===== src/rtl/poly_dma_pkg.sv =====
// Shared types and the coefficient-index mapping for the polynomial bank DMA.
package poly_dma_pkg;

  typedef enum logic [2:0] {
    IDLE   = 3'd0,
    LOAD   = 3'd1,
    UNLOAD = 3'd2,
    DRAIN  = 3'd3,
    FIN    = 3'd4
  } dma_state_e;

  localparam logic MODE_LOAD   = 1'b0;
  localparam logic MODE_UNLOAD = 1'b1;
  localparam logic ORD_INTLV   = 1'b0;
  localparam logic ORD_BANK    = 1'b1;

  // Maps a coefficient index to a physical location packed as
  // (bank << aw) | addr, so bank and address can be sliced out by the caller.
  function automatic logic [31:0] map_index(input logic [31:0] idx, input logic ord,
                                            input int bn_log2, input int aw);
    logic [31:0] bank;
    logic [31:0] addr;
    if (ord == ORD_INTLV) begin
      bank = idx & ((32'd1 << bn_log2) - 32'd1);
      addr = idx >> bn_log2;
    end else begin
      bank = idx >> aw;
      addr = idx & ((32'd1 << aw) - 32'd1);
    end
    return (bank << aw) | addr;
  endfunction

endpackage


===== src/rtl/dma_skid_fifo.sv =====
// Two-entry skid FIFO on the UNLOAD output path; push and pop may coincide at any occupancy.
module dma_skid_fifo #(
  parameter int D_WIDTH = 32
) (
  input  logic               clk,
  input  logic               rst,
  input  logic               flush,
  input  logic               push,
  input  logic [D_WIDTH-1:0] din,
  input  logic               pop,
  output logic [D_WIDTH-1:0] dout,
  output logic               full,
  output logic               empty,
  output logic [1:0]         count
);

  logic [D_WIDTH-1:0] slot_reg [2];
  logic               wr_ptr_reg;
  logic               rd_ptr_reg;
  logic [1:0]         count_reg;
  logic               push_ok;
  logic               pop_ok;

  assign empty   = (count_reg == 2'd0);
  assign full    = (count_reg == 2'd2);
  assign count   = count_reg;
  assign dout    = slot_reg[rd_ptr_reg];
  assign pop_ok  = pop && !empty;
  assign push_ok = push && (!full || pop_ok);

  // Storage, pointers and occupancy; flush wins over any push/pop in the same cycle.
  always_ff @(posedge clk or negedge rst) begin
    if (!rst) begin
      slot_reg[0] <= '0;
      slot_reg[1] <= '0;
      wr_ptr_reg  <= 1'b0;
      rd_ptr_reg  <= 1'b0;
      count_reg   <= 2'd0;
    end else if (flush) begin
      wr_ptr_reg <= 1'b0;
      rd_ptr_reg <= 1'b0;
      count_reg  <= 2'd0;
    end else begin
      if (push_ok) begin
        slot_reg[wr_ptr_reg] <= din;
        wr_ptr_reg           <= ~wr_ptr_reg;
      end
      if (pop_ok) begin
        rd_ptr_reg <= ~rd_ptr_reg;
      end
      count_reg <= count_reg + {1'b0, push_ok} - {1'b0, pop_ok};
    end
  end

endmodule


===== src/rtl/poly_bank_dma.sv =====
// Load/unload engine moving one polynomial between a stream and BN banked SRAMs.
module poly_bank_dma
  import poly_dma_pkg::*;
#(
  parameter int D_WIDTH = 32,
  parameter int BN      = 16,
  parameter int MA      = 512,
  parameter int AW      = $clog2(MA),
  parameter int IW      = $clog2(BN*MA)
) (
  input  logic                  clk,
  input  logic                  rst,
  input  logic                  start,
  input  logic                  mode,
  input  logic                  order,
  input  logic                  abort,
  input  logic [D_WIDTH-1:0]    modulus,
  output logic                  busy,
  output logic                  done,
  output logic                  range_err,
  input  logic                  s_valid,
  output logic                  s_ready,
  input  logic [D_WIDTH-1:0]    s_data,
  output logic                  m_valid,
  input  logic                  m_ready,
  output logic [D_WIDTH-1:0]    m_data,
  output logic [BN-1:0]         mem_cen,
  output logic                  mem_wen,
  output logic [AW-1:0]         mem_addr,
  output logic [D_WIDTH-1:0]    mem_wdata,
  input  logic [BN*D_WIDTH-1:0] mem_rdata
);

  localparam int              BL       = $clog2(BN);
  localparam logic [IW-1:0]   LAST_IDX = IW'(BN*MA-1);

  dma_state_e         state_reg;
  logic [IW-1:0]      idx_reg;
  logic               order_reg;
  logic               range_err_reg;
  logic               inflight_reg;
  logic [BL-1:0]      rd_bank_reg;
  logic [BN-1:0]      wr_cen_reg;
  logic               wr_wen_reg;
  logic [AW-1:0]      wr_addr_reg;
  logic [D_WIDTH-1:0] wr_data_reg;

  logic [31:0]        loc;
  logic [BL-1:0]      cur_bank;
  logic [AW-1:0]      cur_addr;
  logic [BN-1:0]      cur_onehot;
  logic               unused_loc_hi;
  logic               unused_fifo_full;
  logic [1:0]         fifo_count;
  logic               fifo_empty;
  logic [2:0]         occ;
  logic               pop;
  logic               rd_fire;
  logic               load_beat;
  logic [D_WIDTH-1:0] rd_word;

  assign loc           = map_index(32'(idx_reg), order_reg, BL, AW);
  assign cur_bank      = loc[AW +: BL];
  assign cur_addr      = loc[AW-1:0];
  assign unused_loc_hi = ^loc[31:IW];
  assign cur_onehot    = BN'(1) << cur_bank;

  assign busy      = (state_reg == LOAD) || (state_reg == UNLOAD) || (state_reg == DRAIN);
  assign done      = (state_reg == FIN);
  assign s_ready   = (state_reg == LOAD);
  assign range_err = range_err_reg;
  assign m_valid   = !fifo_empty;

  // An aborted cycle never writes, so the beat presented alongside abort is dropped.
  assign load_beat = (state_reg == LOAD) && s_valid && !abort;

  // Reads are issued only when the FIFO can absorb the result even if this
  // cycle's pop is counted, which keeps one word per cycle flowing with m_ready high.
  assign pop     = m_valid && m_ready;
  assign occ     = {1'b0, fifo_count} + {2'b00, inflight_reg} - {2'b00, pop};
  assign rd_fire = (state_reg == UNLOAD) && !abort && (occ < 3'd2);

  assign rd_word = mem_rdata[rd_bank_reg*D_WIDTH +: D_WIDTH];

  // Write strobes are registered; read strobes go out in the issuing cycle.
  assign mem_cen   = wr_cen_reg | (rd_fire ? cur_onehot : '0);
  assign mem_wen   = wr_wen_reg;
  assign mem_addr  = rd_fire ? cur_addr : wr_addr_reg;
  assign mem_wdata = wr_data_reg;

  dma_skid_fifo #(.D_WIDTH(D_WIDTH)) u_fifo (
    .clk   (clk),
    .rst   (rst),
    .flush (abort && busy),
    .push  (inflight_reg),
    .din   (rd_word),
    .pop   (pop),
    .dout  (m_data),
    .full  (unused_fifo_full),
    .empty (fifo_empty),
    .count (fifo_count)
  );

  // Transfer sequencing, index walk, write strobe registers and read tracking.
  always_ff @(posedge clk or negedge rst) begin
    if (!rst) begin
      state_reg     <= IDLE;
      idx_reg       <= '0;
      order_reg     <= ORD_INTLV;
      range_err_reg <= 1'b0;
      inflight_reg  <= 1'b0;
      rd_bank_reg   <= '0;
      wr_cen_reg    <= '0;
      wr_wen_reg    <= 1'b0;
      wr_addr_reg   <= '0;
      wr_data_reg   <= '0;
    end else begin
      wr_cen_reg   <= '0;
      wr_wen_reg   <= 1'b0;
      inflight_reg <= rd_fire;
      if (rd_fire) begin
        rd_bank_reg <= cur_bank;
      end
      if (load_beat) begin
        wr_cen_reg  <= cur_onehot;
        wr_wen_reg  <= 1'b1;
        wr_addr_reg <= cur_addr;
        wr_data_reg <= s_data;
      end
      case (state_reg)
        IDLE: begin
          if (start) begin
            state_reg     <= (mode == MODE_UNLOAD) ? UNLOAD : LOAD;
            idx_reg       <= '0;
            order_reg     <= order;
            range_err_reg <= 1'b0;
          end
        end
        LOAD: begin
          if (abort) begin
            state_reg <= IDLE;
          end else if (s_valid) begin
            if (s_data >= modulus) begin
              range_err_reg <= 1'b1;
            end
            idx_reg <= idx_reg + 1'b1;
            if (idx_reg == LAST_IDX) begin
              state_reg <= DRAIN;
            end
          end
        end
        UNLOAD: begin
          if (abort) begin
            state_reg <= IDLE;
          end else if (rd_fire) begin
            idx_reg <= idx_reg + 1'b1;
            if (idx_reg == LAST_IDX) begin
              state_reg <= DRAIN;
            end
          end
        end
        DRAIN: begin
          if (abort) begin
            state_reg <= IDLE;
          end else if (fifo_empty && !inflight_reg) begin
            state_reg <= FIN;
          end
        end
        FIN:     state_reg <= IDLE;
        default: state_reg <= IDLE;
      endcase
    end
  end

endmodule

===== config.mk =====
export PLATFORM = ihp-sg13g2
export DESIGN_NAME = poly_bank_dma
export DESIGN_NICKNAME = d
export VERILOG_FILES = /design/src/rtl/poly_dma_pkg.sv /design/src/rtl/dma_skid_fifo.sv /design/src/rtl/poly_bank_dma.sv
export SDC_FILE = /design/constraint.sdc
export NUM_CORES = 1
export LEC_CHECK = 0
export ABC_AREA = 1
export ABC_CLOCK_PERIOD_IN_PS = 1850
export BUFFER_PORTS_ARGS = -buffer_cell sg13g2_buf_2
export CAP_MARGIN = 0
export CORE_MARGIN = 22
export CORE_UTILIZATION = 38
export DETAILED_ROUTE_END_ITERATION = 8
export PLACE_DENSITY_LB_ADDON = 0.3
export REMOVE_ABC_BUFFERS = 1
export SLEW_MARGIN = 40
export SYNTH_ARGS = -nofsm -noshare
export SYNTH_HDL_FRONTEND = slang
export SYNTH_HIERARCHICAL = 1
export SYNTH_SLANG_ARGS = --single-unit

===== constraint.sdc =====
create_clock -name clk -period 1.85 [get_ports clk]
set_input_delay 0.4625 -clock clk [delete_from_list [all_inputs] [get_ports clk]]
set_output_delay 0.4625 -clock clk [all_outputs]
set_load 0.01 [all_outputs]

## Word level (Yosys, flattened, before mapping)

Cells that the tools add are included.

- Reduce and logical (&&, ||, !) cells: 28
- Bitwise logic cells: 7
- Order comparisons: 5
- Add/subtract/negate cells: 5
- Eq/ne operators: 15
- Multiplexer cells: 38
- Shift-type cells: 2

Operator list:

| kind | count |
|---|---|
| $shiftx A512 B10 Y32 | 1 |
| $mux W32 | 4 |
| $mux W13 | 5 |
| $bwmux W64 | 1 |
| $pmux W13 S3 | 1 |
| $demux W32 S1 | 1 |
| $ge A32 B32 Y1 | 1 |
| $mux W16 | 2 |
| $mux W3 | 8 |
| $mux W9 | 2 |
| $or A16 B16 Y16 | 1 |
| $shl A1 B4 Y16 const A | 1 |
| $add A13 B1 Y13 const B | 1 |
| $eq A13 B13 Y1 const B | 1 |
| $or A13 B9 Y13 | 1 |
| $pmux W3 S4 | 1 |
| $logic_and A1 B1 Y1 | 10 |
| $ne A2 B2 Y1 const B | 5 |
| $mux W1 | 9 |
| $eq A3 B2 Y1 const B | 2 |
| $ne A3 B3 Y1 const B | 2 |
| $reduce_and A6 Y1 | 1 |
| $reduce_bool A2 Y1 | 3 |
| $reduce_and A5 Y1 | 1 |
| 24 further kinds | 35 |

- Logic and storage cells: 115
- Flip-flop bits (word level): 149
- Output and inout bits: 95
- Input bits: 584

## Logic depth before layout (Yosys ltp)

Gate-level depths: netlist of the first run.

- Depth after elaboration: 9
- Mapped depth: 22
- Gate-level depth less buffers: 22

## By module

The synthesis of the first run kept the hierarchy.

Modules (own cells, without submodules):

| module | area an instance (sq um) | times used | seq. area each (sq um) | cells an instance |
|---|---|---|---|---|
| poly_bank_dma | 17012.7 | 1 | 3968.1 | 1666 |
| dma_skid_fifo | 5601.1 | 1 | 3331.2 | 314 |

## Least setup slack after synthesis of the first run

OpenSTA, ideal clock, no wires.

- Kind: input to output
- From: in m_ready
- To: out mem_addr[3]
- Setup slack: 0.152 ns
- Data arrival time: 1.236 ns
- Data required time: 1.387 ns
- Path buffers: 2
- Cell stages on the path: 9
- Path through: nand2_1 -> nor3_1 -> xor2_1 -> a21oi_1 -> nand2_1 -> buf_2 -> buf_1 -> nor2_1 -> a21oi_1

- Cells in the longest elaborated chain, start to end: 5

RTL lines:

| element | RTL line | source |
|---|---|---|
| from (decl) | poly_bank_dma.sv:25 | `input logic m_ready,` |
| $logic_and A1 B1 Y1 | poly_bank_dma.sv:79 | `assign pop = m_valid && m_ready;` |
| $sub A3 B1 Y3 | poly_bank_dma.sv:80 | `assign occ = {1'b0, fifo_count} + {2'b00, inflight_reg} - {2'b00, pop};` |
| $lt A3 B2 Y1 | poly_bank_dma.sv:81 | `assign rd_fire = (state_reg == UNLOAD) && !abort && (occ < 3'd2);` |
| $logic_and A1 B1 Y1 | poly_bank_dma.sv:81 |  |
| $mux W9 | poly_bank_dma.sv:88 | `assign mem_addr = rd_fire ? cur_addr : wr_addr_reg;` |
| to (decl) | poly_bank_dma.sv:29 | `output logic [AW-1:0] mem_addr,` |

No other way between the ends.

## Worst setup path in the final report of the first run

- From: reg u_fifo.count_reg[1] (netlist: u_fifo/count[1])
- To: out mem_cen[0]

- Cells in the longest elaborated chain, start to end: 8

RTL lines:

| element | RTL line | source |
|---|---|---|
| from (decl) | dma_skid_fifo.sv:20 | `logic [1:0] count_reg;` |
| from (signal assigned) | dma_skid_fifo.sv:51 | `count_reg <= count_reg + {1'b0, push_ok} - {1'b0, pop_ok};` |
| $logic_not A2 Y1 | dma_skid_fifo.sv:24 | `assign empty = (count_reg == 2'd0);` |
| via fifo_empty | poly_bank_dma.sv:55 | `logic fifo_empty;` |
| $logic_not A1 Y1 | poly_bank_dma.sv:72 | `assign m_valid = !fifo_empty;` |
| $logic_and A1 B1 Y1 | poly_bank_dma.sv:79 |  |
| $sub A3 B1 Y3 | poly_bank_dma.sv:80 |  |
| $lt A3 B2 Y1 | poly_bank_dma.sv:81 |  |
| $logic_and A1 B1 Y1 | poly_bank_dma.sv:81 |  |
| $mux W16 | poly_bank_dma.sv:86 | `assign mem_cen = wr_cen_reg \| (rd_fire ? cur_onehot : '0);` |
| $or A16 B16 Y16 | poly_bank_dma.sv:86 |  |
| to (decl) | poly_bank_dma.sv:27 | `output logic [BN-1:0] mem_cen,` |

The timed path passes the listed nets, and every way through them passes these cells.

==> metrics.yaml, run 1 <==
yosys.area.top_type: "dfrbpq_1"
cts_tree: "built"
yosys-top-cells-count: "nand3_1, inv_1, nand2_1, o21ai_1, a21oi_1"
vias: 16750
synth_comb_area_leader: "simple AND/OR/NAND/NOR gates"
hp-class: "register to register"
avgSynthCellArea_um2: 11.42
path_common_cell: "nand2_2"
cp_cell_sequence: "nor2_2 -> inv_2 -> nand2_2 -> nor3_2 -> xor2_1 -> a21oi_2 -> nand2_2 -> buf_8 -> buf_16 -> o21ai_1 -> buf_2"
crit_type: "register to output port"
reg2regPathDepth: 17
io_buffers: 678
synthCells: 1980
hold_violations: 0
place_hpwl_mm: 73.62
drv_fanout: 1
synth.most_common_cell: "nand3_1"
cts.sinks: 149
post_drt_wl_per_cell_um: 30.15
synthSimpleGateAreaFrac: 0.3236
powerDensity_nw_per_um2: 583.5
critical-path-max-stage-delay_ns: 0.19
cts-hold-fix-buffers: 0
cp_top_family: "buffers and inverters"
cellInternalPower_mw: 11.88
synth-seq-area-share: 0.3228
drv_slew: 0
synth_xor_area_frac: 0.001926
track_usage: 0.1309
core-area_um2: 58990
numCtsBuffers: 49
swShare: 0.3608
p_clk_frac: 0.201
clock_latency_ns: 0.37
rsz0062_at_grt: "true"
cpMaxStageDelayCell: "dfrbpq_2"
fin_crit_sh: 1.036
crit_arrival_ns: 1.45
worstPathRequired_ns: 1.39
relSlewSlack: 0.8764
gr-total-overflow: 0
cp.depth: 11
syn_to_final_growth_pct: 40.90
synthMuxAreaShare: 0.03691
postRouteWirelength_mm: 86.30
antenna_cells: 0
root_buffer: "buf_8"
r2r_start: "idx_reg[1]$_DFFE_PN0P_"
synth_area_leaders: "dfrbpq_1, nand3_1, o21ai_1"
ys.flop_type: "dfrbpq_1"
drive_gt1_frac: 0.2925
grt_max_degree: 17
syn-cell-area_um2: 22610
ctsHtreeMaxLevel: 5
die_w_um: 288.0
outcome: "finished with violations"
final_core_util: 0.5402
end_kind: "output port"
worst_pin_slew_ns: 0.3099
tap_cells: 0
firstDrtPassIters: 5
r2r_slack_ns: 0.15
critPathBufInv: 4
min_period_ns: 1.917
antenna_found_initial: 0
setup.worst_path.end: "mem_cen[0]"
ios: 679
p_switching_mw: 6.708
violations: "fanout limit, setup timing"
ir_worst_vdd_v: 0.007638
maxCapViolCount: 0
crit_start: "u_fifo/count[1]$_DFF_PN0_"
leakage_nw: 1867
fin_ws_ns: -0.06664
ant_nets: 0
setup_viol: 19
nNetsFinal: 3437
std_cell_rows: 64
combinationalPowerShare: 0.464
clk_path_buf_depth: 3
dpl-instance-area_um2: 29910
skew_ns: 0.009804
synth_top_area_frac: 0.3228
die_area_um2: 82920
path_max_fanout: 8
synth-seq-cells: 149
pwr-share-seq: 0.336
viasPerCell: 5.854
drc_errors: 0
fp.dieH_um: 288.0
grt_pass1_wl_mm: 122.0
synth_compound_area_frac: 0.1969
timing.fmax_ghz: 0.5217
largest_register_ffs: 64
reg2reg_to: "state_reg[1]$_DFFE_PN0P_"
clk_pin_slew_ns: 0.02
crit_path_start_kind: "register"
yosysUniqueCellTypes: 28
yosys_warnings: 4
start_util: 0.3834
drt_iter0_drc: 1013
gp_congestion: 0.6538
grt_pass1_vias: 17060
postLayoutCellArea_um2: 31860
-- layer usage --
layer   routed length (um)  track usage  share of wire
Metal3               43050       0.2344           0.50
Metal4                3326     0.004265          0.039
Metal2               39640       0.2895           0.46
Metal5                 286    0.0004193         0.0033
-- worst reg2reg max path, stage delays in order (launching register included) --
cell and delay [ns]:
dfrbpq_2 0.21, nand2_2 0.07, nor2_2 0.10, nand2_2 0.08, nor2_2 0.09, inv_2 0.04
nor2_2 0.07, inv_2 0.05, nor2_2 0.10, nand2_2 0.08, nor2_2 0.10, nand2_2 0.08
nor2_2 0.10, nand2_2 0.08, nor2_2 0.06, o21ai_1 0.11, buf_4 0.11, o21ai_1 0.08
-- cell type report --
type | count | area, um2
fillers | 3607 | 27130
multi-input cells | 1403 | 12780
clock buffers | 49 | 1504
clock inverters | 11 | 59.88
repair buffers | 967 | 8647
flip-flops and latches | 149 | 7307
inverters | 283 | 1564
-- worst min path at each step --
stage	depth (start not counted)	start	end	slack, ns
floorplan	2	u_fifo/slot_reg[32]$_DFFE_PN0P_	u_fifo/slot_reg[32]$_DFFE_PN0P_	0.27
global placement	2	u_fifo/slot_reg[22]$_DFFE_PN0P_	u_fifo/slot_reg[22]$_DFFE_PN0P_	0.28
detailed placement	2	u_fifo/slot_reg[40]$_DFFE_PN0P_	u_fifo/slot_reg[40]$_DFFE_PN0P_	0.28
CTS	3	s_data[7]	mem_wdata[7]$_DFFE_PN0P_	0.27
global route	2	s_data[0]	mem_wdata[0]$_DFFE_PN0P_	0.27
finish	2	u_fifo/slot_reg[31]$_DFFE_PN0P_	u_fifo/slot_reg[31]$_DFFE_PN0P_	0.29
-- power groups by stage --
stage,Sequential [mW],Combinational [mW],Clock [mW]
after floorplan,6.64,4.63,0
after global placement,6.22,8.19,0
after detailed placement,6.26,8.29,0
after CTS,6.23,8.46,3.76
after global routing,6.31,9.47,3.92
final,6.24,8.62,3.73
-- layout by cell type (no fill, tap or decap), types with 46 or more instances in the layout --
cell type / Yosys / layout
buf_2: 12 / 703
nand3_1: 302 / 302
o21ai_1: 249 / 249
nor2_1: 90 / 76
a21oi_1: 196 / 188
nand2b_1: 137 / 137
inv_1: 278 / 283
buf_1: 127 / 243
dfrbpq_1: 149 / 145
mux2_1: 46 / 46
nand2_1: 271 / 266
-- repair_timing --
| item | CTS | global route |
|---|---|---|
| gates resized for setup | 37 | 25 |
| pin swaps | 3 | 5 |
| setup buffers | 5 | 6 |
| endpoints found under the setup margin | 25 | 41 |
-- per-stage QoR --
step,setup TNS [ns],hold slack (ns),instances,total power [mW],setup WS (ns)
after floorplan,-447.55,0.2676,1835,11.27,-6.039
after global placement,0,0.2771,2790,14.41,0.005060
after detailed placement,-0.1745,0.2807,2791,14.54,-0.02147
after CTS,-1.539,0.2692,2856,18.45,-0.07774
after global routing,-2.770,0.2699,2862,19.70,-0.1529
final,-0.2895,0.2861,2862,18.59,-0.06664
-- cell families after synthesis --
kind of cell	after synthesis
compound gates	481
xor+xnor	3
buf+inv	428
flops	149
mux	46
simple gates	873
No activity file was read; power rests on OpenSTA's default activity.
==> run 2: changes to the inputs <==
Settings changed: REMOVE_ABC_BUFFERS 1 to unset.
==> run 2 against run 1 <==
The flow still finishes with violations (fanout limit, setup timing). Die area did not move. Sequential power barely moved. Sequential cell count did not move. Register-to-register slack improved by 0.04 ns. Clock power barely moved. Non-clock buffer count rose by 9. Worst hold slack got worse by 0.0014 ns. Count of clock-buffer cells in the layout did not move. Critical path type unchanged. Critical endpoint is now mem_cen[4]. Largest power group unchanged.
==> metrics.yaml, run 2 (synthesis results as in run 1) <==
drc_errors: 0  # unchanged
min_path_cells: 2  # unchanged
fin_setup_tns_ns: -1.546  # -1.256 ns
gr-total-overflow: 0  # unchanged
violations: "fanout limit, setup timing"
p_switching_mw: 6.764  # +0.84%
dpl-instance-area_um2: 29970  # +0.22%
core-area_um2: 58990  # unchanged
drt_iter0_drc: 1306  # +29%
worstPathRequired_ns: 1.39  # about the same
start_util: 0.3834  # unchanged
ant_nets: 0  # unchanged
place_hpwl_mm: 78.10  # +6.1%
pwr-share-seq: 0.334  # -0.002
die_w_um: 288.0  # unchanged
grt_max_degree: 17  # unchanged
drv_slew: 0  # unchanged
route.metal4.wl_mm: 4.544  # +37%
clk_pin_slew_ns: 0.02  # about the same
outcome: "finished with violations"
cts_tree: "built"
p_clk_frac: 0.200  # about the same
ios: 679  # unchanged
vias: 16980  # +1.4%
ir_worst_vdd_v: 0.01085  # +42%
postRouteWirelength_mm: 89.70  # +3.9%
die_area_um2: 82920  # unchanged
setup_viol: 25  # +6
critical-path-max-stage-delay_ns: 0.19  # about the same
syn-num-nets: 2564
critPathBufInv: 4  # unchanged
path_max_fanout: 8  # unchanged
relSlewSlack: 0.8867  # +0.01028
syn_to_final_growth_pct: 41.39
postLayoutCellArea_um2: 31980  # +0.35%
r2r_start: "rd_bank_reg[2]$_DFFE_PN0P_"
combinationalPowerShare: 0.466  # +0.002
hold_path_startpoint: "range_err$_DFFE_PN0P_"
clock_latency_ns: 0.37  # about the same
cp_cell_sequence: "nor2_2 -> inv_2 -> nand2_2 -> nor3_2 -> xor2_1 -> a21oi_2 -> nand2_2 -> buf_8 -> buf_16 -> o21ai_1 -> buf_2"
rsz0062_at_grt: "true"
fp.dieH_um: 288.0  # unchanged
viasPerCell: 5.916  # +1.1%
layout_commonest_cell: "buf_2"
tap_cells: 0  # unchanged
gp_congestion: 0.6088  # -6.9%
grt_pass1_wl_mm: 124.5  # +2.0%
drive_gt1_frac: 0.2894  # -0.003007
powerDensity_nw_per_um2: 583.3  # about the same
final_cell_mix: "buf_2, nand3_1, inv_1"
root_buffer: "buf_8"
fin_ws_ns: -0.08894  # -0.02230 ns
fin_crit_sh: 1.048  # +0.01205
top_layer: "Metal5"
ctsHtreeMaxLevel: 5  # unchanged
hp-class: "register to register"
stdcell_count: 2871  # +0.31%
cpMaxStageDelayCell: "dfrbpq_2"
worst_pin_slew_ns: 0.2842  # -0.02578 ns
drt-metal2-wl_mm: 46.45  # +17%
cts-hold-fix-buffers: 0  # unchanged
cp_top_family: "buffers and inverters"
io_buffers: 678  # unchanged
antenna_found_initial: 0  # unchanged
min_period_ns: 1.939  # +0.02230 ns
timing.fmax_ghz: 0.5157  # -1.2%
swShare: 0.3627  # +0.001879
num-fill-cells: 3578  # -0.80%
numCtsBuffers: 49  # unchanged
crit_arrival_ns: 1.48  # +0.03 ns
reg2reg_to: "u_fifo/slot_reg[22]$_DFFE_PN0P_"
dpl.cell_count: 2794  # +0.11%
clk_path_buf_depth: 3  # unchanged
nNetsFinal: 3446  # +0.26%
firstDrtPassIters: 5  # unchanged
skew_ns: 0.005298  # -0.004506 ns
end_kind: "output port"
path_common_cell: "nand2_2"
cts.sinks: 149  # unchanged
std_cell_rows: 64  # unchanged
reg2regPathDepth: 11  # -6
largest_register_ffs: 64  # unchanged
hold_violations: 0  # unchanged
post_drt_wl_per_cell_um: 31.24  # +3.6%
antenna_cells: 0  # unchanged
leakage_nw: 1872  # +0.26%
r2r_slack_ns: 0.19  # +0.04 ns
min_to: "range_err$_DFFE_PN0P_"
drv_fanout: 1  # unchanged
dpl_worst_slack_ns: -0.03997  # -0.01849 ns
cellInternalPower_mw: 11.88  # about the same
dr_wl_metal3_mm: 38.67  # -10%
crit_type: "register to output port"
maxCapViolCount: 0  # unchanged
grt_pass1_vias: 16440  # -3.6%
track_usage: 0.1353  # +0.004430
crit_path_start_kind: "register"
[run 2: cell count changes in the layout (fill, tap and decap cells not counted), sizes merged]
cell,before,now
buf,1016,1025
[run 2: cell type report]
type	count	area (um2)	area share
clock buffer	49	1504	0.04704
clock inverter	11	59.88	0.001873
inverter	283	1566	0.04897
multi-input combinational	1403	12780	0.3996
sequential	149	7305	0.2285
timing repair buffer	976	8762	0.2740
[run 2: how the worst max path moves through the flow]
stage,slack (ns),start,end,cells past startpoint
after floorplan,0.15,m_ready,mem_addr[3],9
after global placement,0.0003,m_ready,mem_cen[14],11
after detailed placement,-0.04,m_ready,mem_addr[0],11
after CTS,-0.11,u_fifo/count[0]$_DFF_PN0_,mem_cen[13],12
after global routing,-0.21,u_fifo/count[0]$_DFF_PN0_,mem_cen[4],11
final,-0.09,u_fifo/count[0]$_DFF_PN0_,mem_cen[4],11
[run 2: worst reg2reg max path, stage delays in order, from the launching register on]
cell,delay [ns]
dfrbpq_1,0.18
buf_4,0.14
buf_2,0.12
buf_1,0.16
buf_1,0.19
nand2_1,0.08
nand3_1,0.06
and2_1,0.09
a21oi_1,0.06
a22oi_1,0.24
inv_1,0.11
o21ai_1,0.10
[run 2: metal layers]
layer   vias to the layer above  GRT usage
Metal3                      615     0.2066
Metal4                        4   0.008372
Metal1                     8380          -
Metal2                     7985     0.3414
Metal5                        -          0
[run 2: what timing repair did]
action,CTS,global route
resized for setup,35,17
setup buffers,18,7
endpoints found under the hold margin,0,0
pin swaps,5,7
endpoints found under the setup margin,25,28
[run 2: power by group through the flow]
stage               logic, mW  clock network [mW]  registers, mW
detailed placement       8.39                   0           6.26
floorplan                4.86                   0           6.20
CTS                      8.61                3.77           6.23
global placement         8.27                   0           6.23
finish                   8.69                3.73           6.23
global route             9.60                3.93           6.30
[run 2: through the flow]
step / util / hold WS, ns / power, mW
finish: 0.5420 / 0.2847 / 18.65
global route: 0.5420 / 0.2548 / 19.83
CTS: 0.5404 / 0.2625 / 18.61
detailed placement: 0.5081 / 0.2789 / 14.65
global placement: 0.5081 / 0.2756 / 14.50
floorplan: - / 0.2672 / 11.06
==> run 3: changes to the inputs <==
Settings changed: CORE_UTILIZATION 38 to 35.
==> run 3 against run 2 <==
The run still ends with fanout limit, setup timing unresolved. Cell count rose by 0.59%. Total power rose by 0.86%. First-iteration DRC count decreased by 0.38%. Setup slack better by 0.012 ns. Routed wire length rose by 1.6%. Worst hold slack got worse by 0.011 ns. Clock skew grew 0.0086 ns. Non-clock buffer count rose by 17. Highest routed layer unchanged.
==> metrics.yaml, run 3 (synthesis results as in run 1) <==
crit_start: "u_fifo/count[1]$_DFF_PN0_"
antenna_cells: 0  # unchanged
min_to: "mem_wdata[13]$_DFFE_PN0P_"
path_max_fanout: 8  # unchanged
cp_top_family: "buffers and inverters"
std_cell_rows: 67  # +4.7%
skew_ns: 0.01390  # +0.008597 ns
relSlewSlack: 0.8954  # +0.008736
ctsHtreeMaxLevel: 5  # unchanged
outcome: "finished with violations"
reg2reg_to: "idx_reg[12]$_DFFE_PN0P_"
cts.sinks: 149  # unchanged
die_area_um2: 88920  # +7.2%
hold_violations: 0  # unchanged
reg2regPathDepth: 18  # +7
drc_errors: 0  # unchanged
numCtsBuffers: 49  # unchanged
antenna_found_initial: 0  # unchanged
fin_crit_sh: 1.041  # -0.006647
setup_viol: 25  # unchanged
ant_nets: 0  # unchanged
path_common_cell: "nand2_2"
drv_fanout: 1  # unchanged
grt_max_degree: 17  # unchanged
clk_path_buf_depth: 3  # unchanged
gp_congestion: 0.6801  # +12%
ios: 679  # unchanged
cts_tree: "built"
stdcell_count: 2888  # +0.59%
min_period_ns: 1.927  # -0.01230 ns
clk_pin_slew_ns: 0.03  # about the same
worstPathRequired_ns: 1.39  # about the same
powerDensity_nw_per_um2: 584.3  # +0.17%
fp.dieH_um: 298.2  # +3.6%
firstDrtPassIters: 7  # +2
postRouteWirelength_mm: 91.16  # +1.6%
r2r_slack_ns: 0.16  # -0.03 ns
hp-class: "input pin to register"
min_path_cells: 3  # +1
dpl.cell_count: 2804  # +0.36%
drive_gt1_frac: 0.2961  # +0.006606
tap_cells: 0  # unchanged
drt_iter0_drc: 1301  # -0.38%
drv_slew: 0  # unchanged
largest_register_ffs: 64  # unchanged
critical-path-max-stage-delay_ns: 0.18  # about the same
grt_pass1_vias: 16750  # +1.8%
rsz0062_at_grt: "true"
cp_cell_sequence: "nor2_2 -> inv_2 -> nand2_2 -> nor3_2 -> xor2_1 -> a21oi_2 -> nand2_2 -> buf_8 -> buf_16 -> o21ai_1 -> buf_2"
violations: "fanout limit, setup timing"
final_core_util: 0.5006  # -0.04141
grt_pass1_wl_mm: 128.6  # +3.3%
maxCapViolCount: 0  # unchanged
root_buffer: "buf_8"
gr-total-overflow: 0  # unchanged
critPathBufInv: 4  # unchanged
clock_latency_ns: 0.38  # about the same
hold_path_startpoint: "s_data[13]"
worst_pin_slew_ns: 0.2623  # -0.02191 ns
start_util: 0.3517  # -0.03170
end_kind: "output port"
syn-num-nets: 2564  # unchanged
crit_path_start_kind: "register"
syn_to_final_growth_pct: 42.36
post_drt_wl_per_cell_um: 31.57  # +1.0%
nNetsFinal: 3463  # +0.49%
core-area_um2: 64310  # +9.0%
layout_commonest_cell: "buf_2"
die_w_um: 298.2  # +3.6%
leakage_nw: 2179  # +16%
viasPerCell: 5.947  # +0.52%
place_hpwl_mm: 78.92  # +1.0%
ir_worst_vdd_v: 0.009155  # -16%
io_buffers: 678  # unchanged
crit_arrival_ns: 1.46  # -0.02 ns
track_usage: 0.1297  # -0.005607
vias: 17170  # +1.1%
fin_ws_ns: -0.07664  # +0.01230 ns
final_cell_mix: "buf_2, nand3_1, inv_1"
cpMaxStageDelayCell: "dfrbpq_2"
r2r_start: "u_fifo/count[1]$_DFF_PN0_"
crit_type: "register to output port"
cts-hold-fix-buffers: 0  # unchanged
timing.fmax_ghz: 0.5190  # +0.64%
## run 3: changes by cell type in the layout (fill, tap and decap cells not counted)
cell	delta
dfrbpq_1	-2
inv_1	+1
nor4_2	-1
nor2_2	+4
inv_2	-1
nor4_1	+1
buf_1	-3
nor2_1	-4
buf_8	+7
dfrbpq_2	+2
buf_4	-2
buf_16	-1
buf_2	+16
## run 3: through the flow
stage	instance area [um2]	setup WS [ns]	TNS, ns	hold WS (ns)	power [mW]
6_report	32190	-0.07664	-1.408	0.2735	18.81
5_1_grt	32190	-0.2023	-4.511	0.2140	20.03
4_1_cts	32080	-0.05017	-0.7774	0.2491	18.75
3_5_place_dp	30110	0.01337	0	0.2812	14.77
3_3_place_gp	30100	0.01705	0	0.2743	14.61
2_1_floorplan	22610	0.1517	0	0.2672	11.06
## run 3: worst max path at each step
stage	slack (ns)	to	depth (start not counted)
after floorplan	0.15	mem_addr[3]	9
after global placement	0.02	mem_addr[7]	11
after detailed placement	0.01	mem_cen[15]	11
after CTS	-0.05	mem_cen[9]	11
after global routing	-0.20	mem_addr[6]	12
final	-0.08	mem_cen[9]	11
## run 3: what timing repair did
item,4_1_cts,5_1_grt
cloned,0,0
setup endpoints to repair,25,45
pin swaps,1,3
resized for setup,46,17
setup buffers,25,6
## run 3: layer usage
layer,global-route usage,wire length (um),part of all wire
Metal5,0.001004,221,0.0024
Metal3,0.1989,39010,0.43
Metal2,0.3272,46620,0.51
Metal4,0.005368,5302,0.058
## run 3: cell type report
class                   instances  area (um2)
clock buffers                  49        1504
clock inverters                11       59.88
fillers                      4057       32110
inverters                     283        1564
multi-input cells            1403       12780
flip-flops and latches        149        7308
repair buffers                993        8976
## run 3: where the power goes
part / internal, mW / total, mW / switching (mW)
sequential: 5.85 / 6.24 / 0.391
clock: 2.58 / 3.75 / 1.16
combinational: 3.56 / 8.83 / 5.27
total: 12.0 / 18.8 / 6.82
## run 3: worst min-delay path, cell delays in order
cell	delay, ns
buf_2	0.06
inv_1	0.04
a21oi_1	0.05
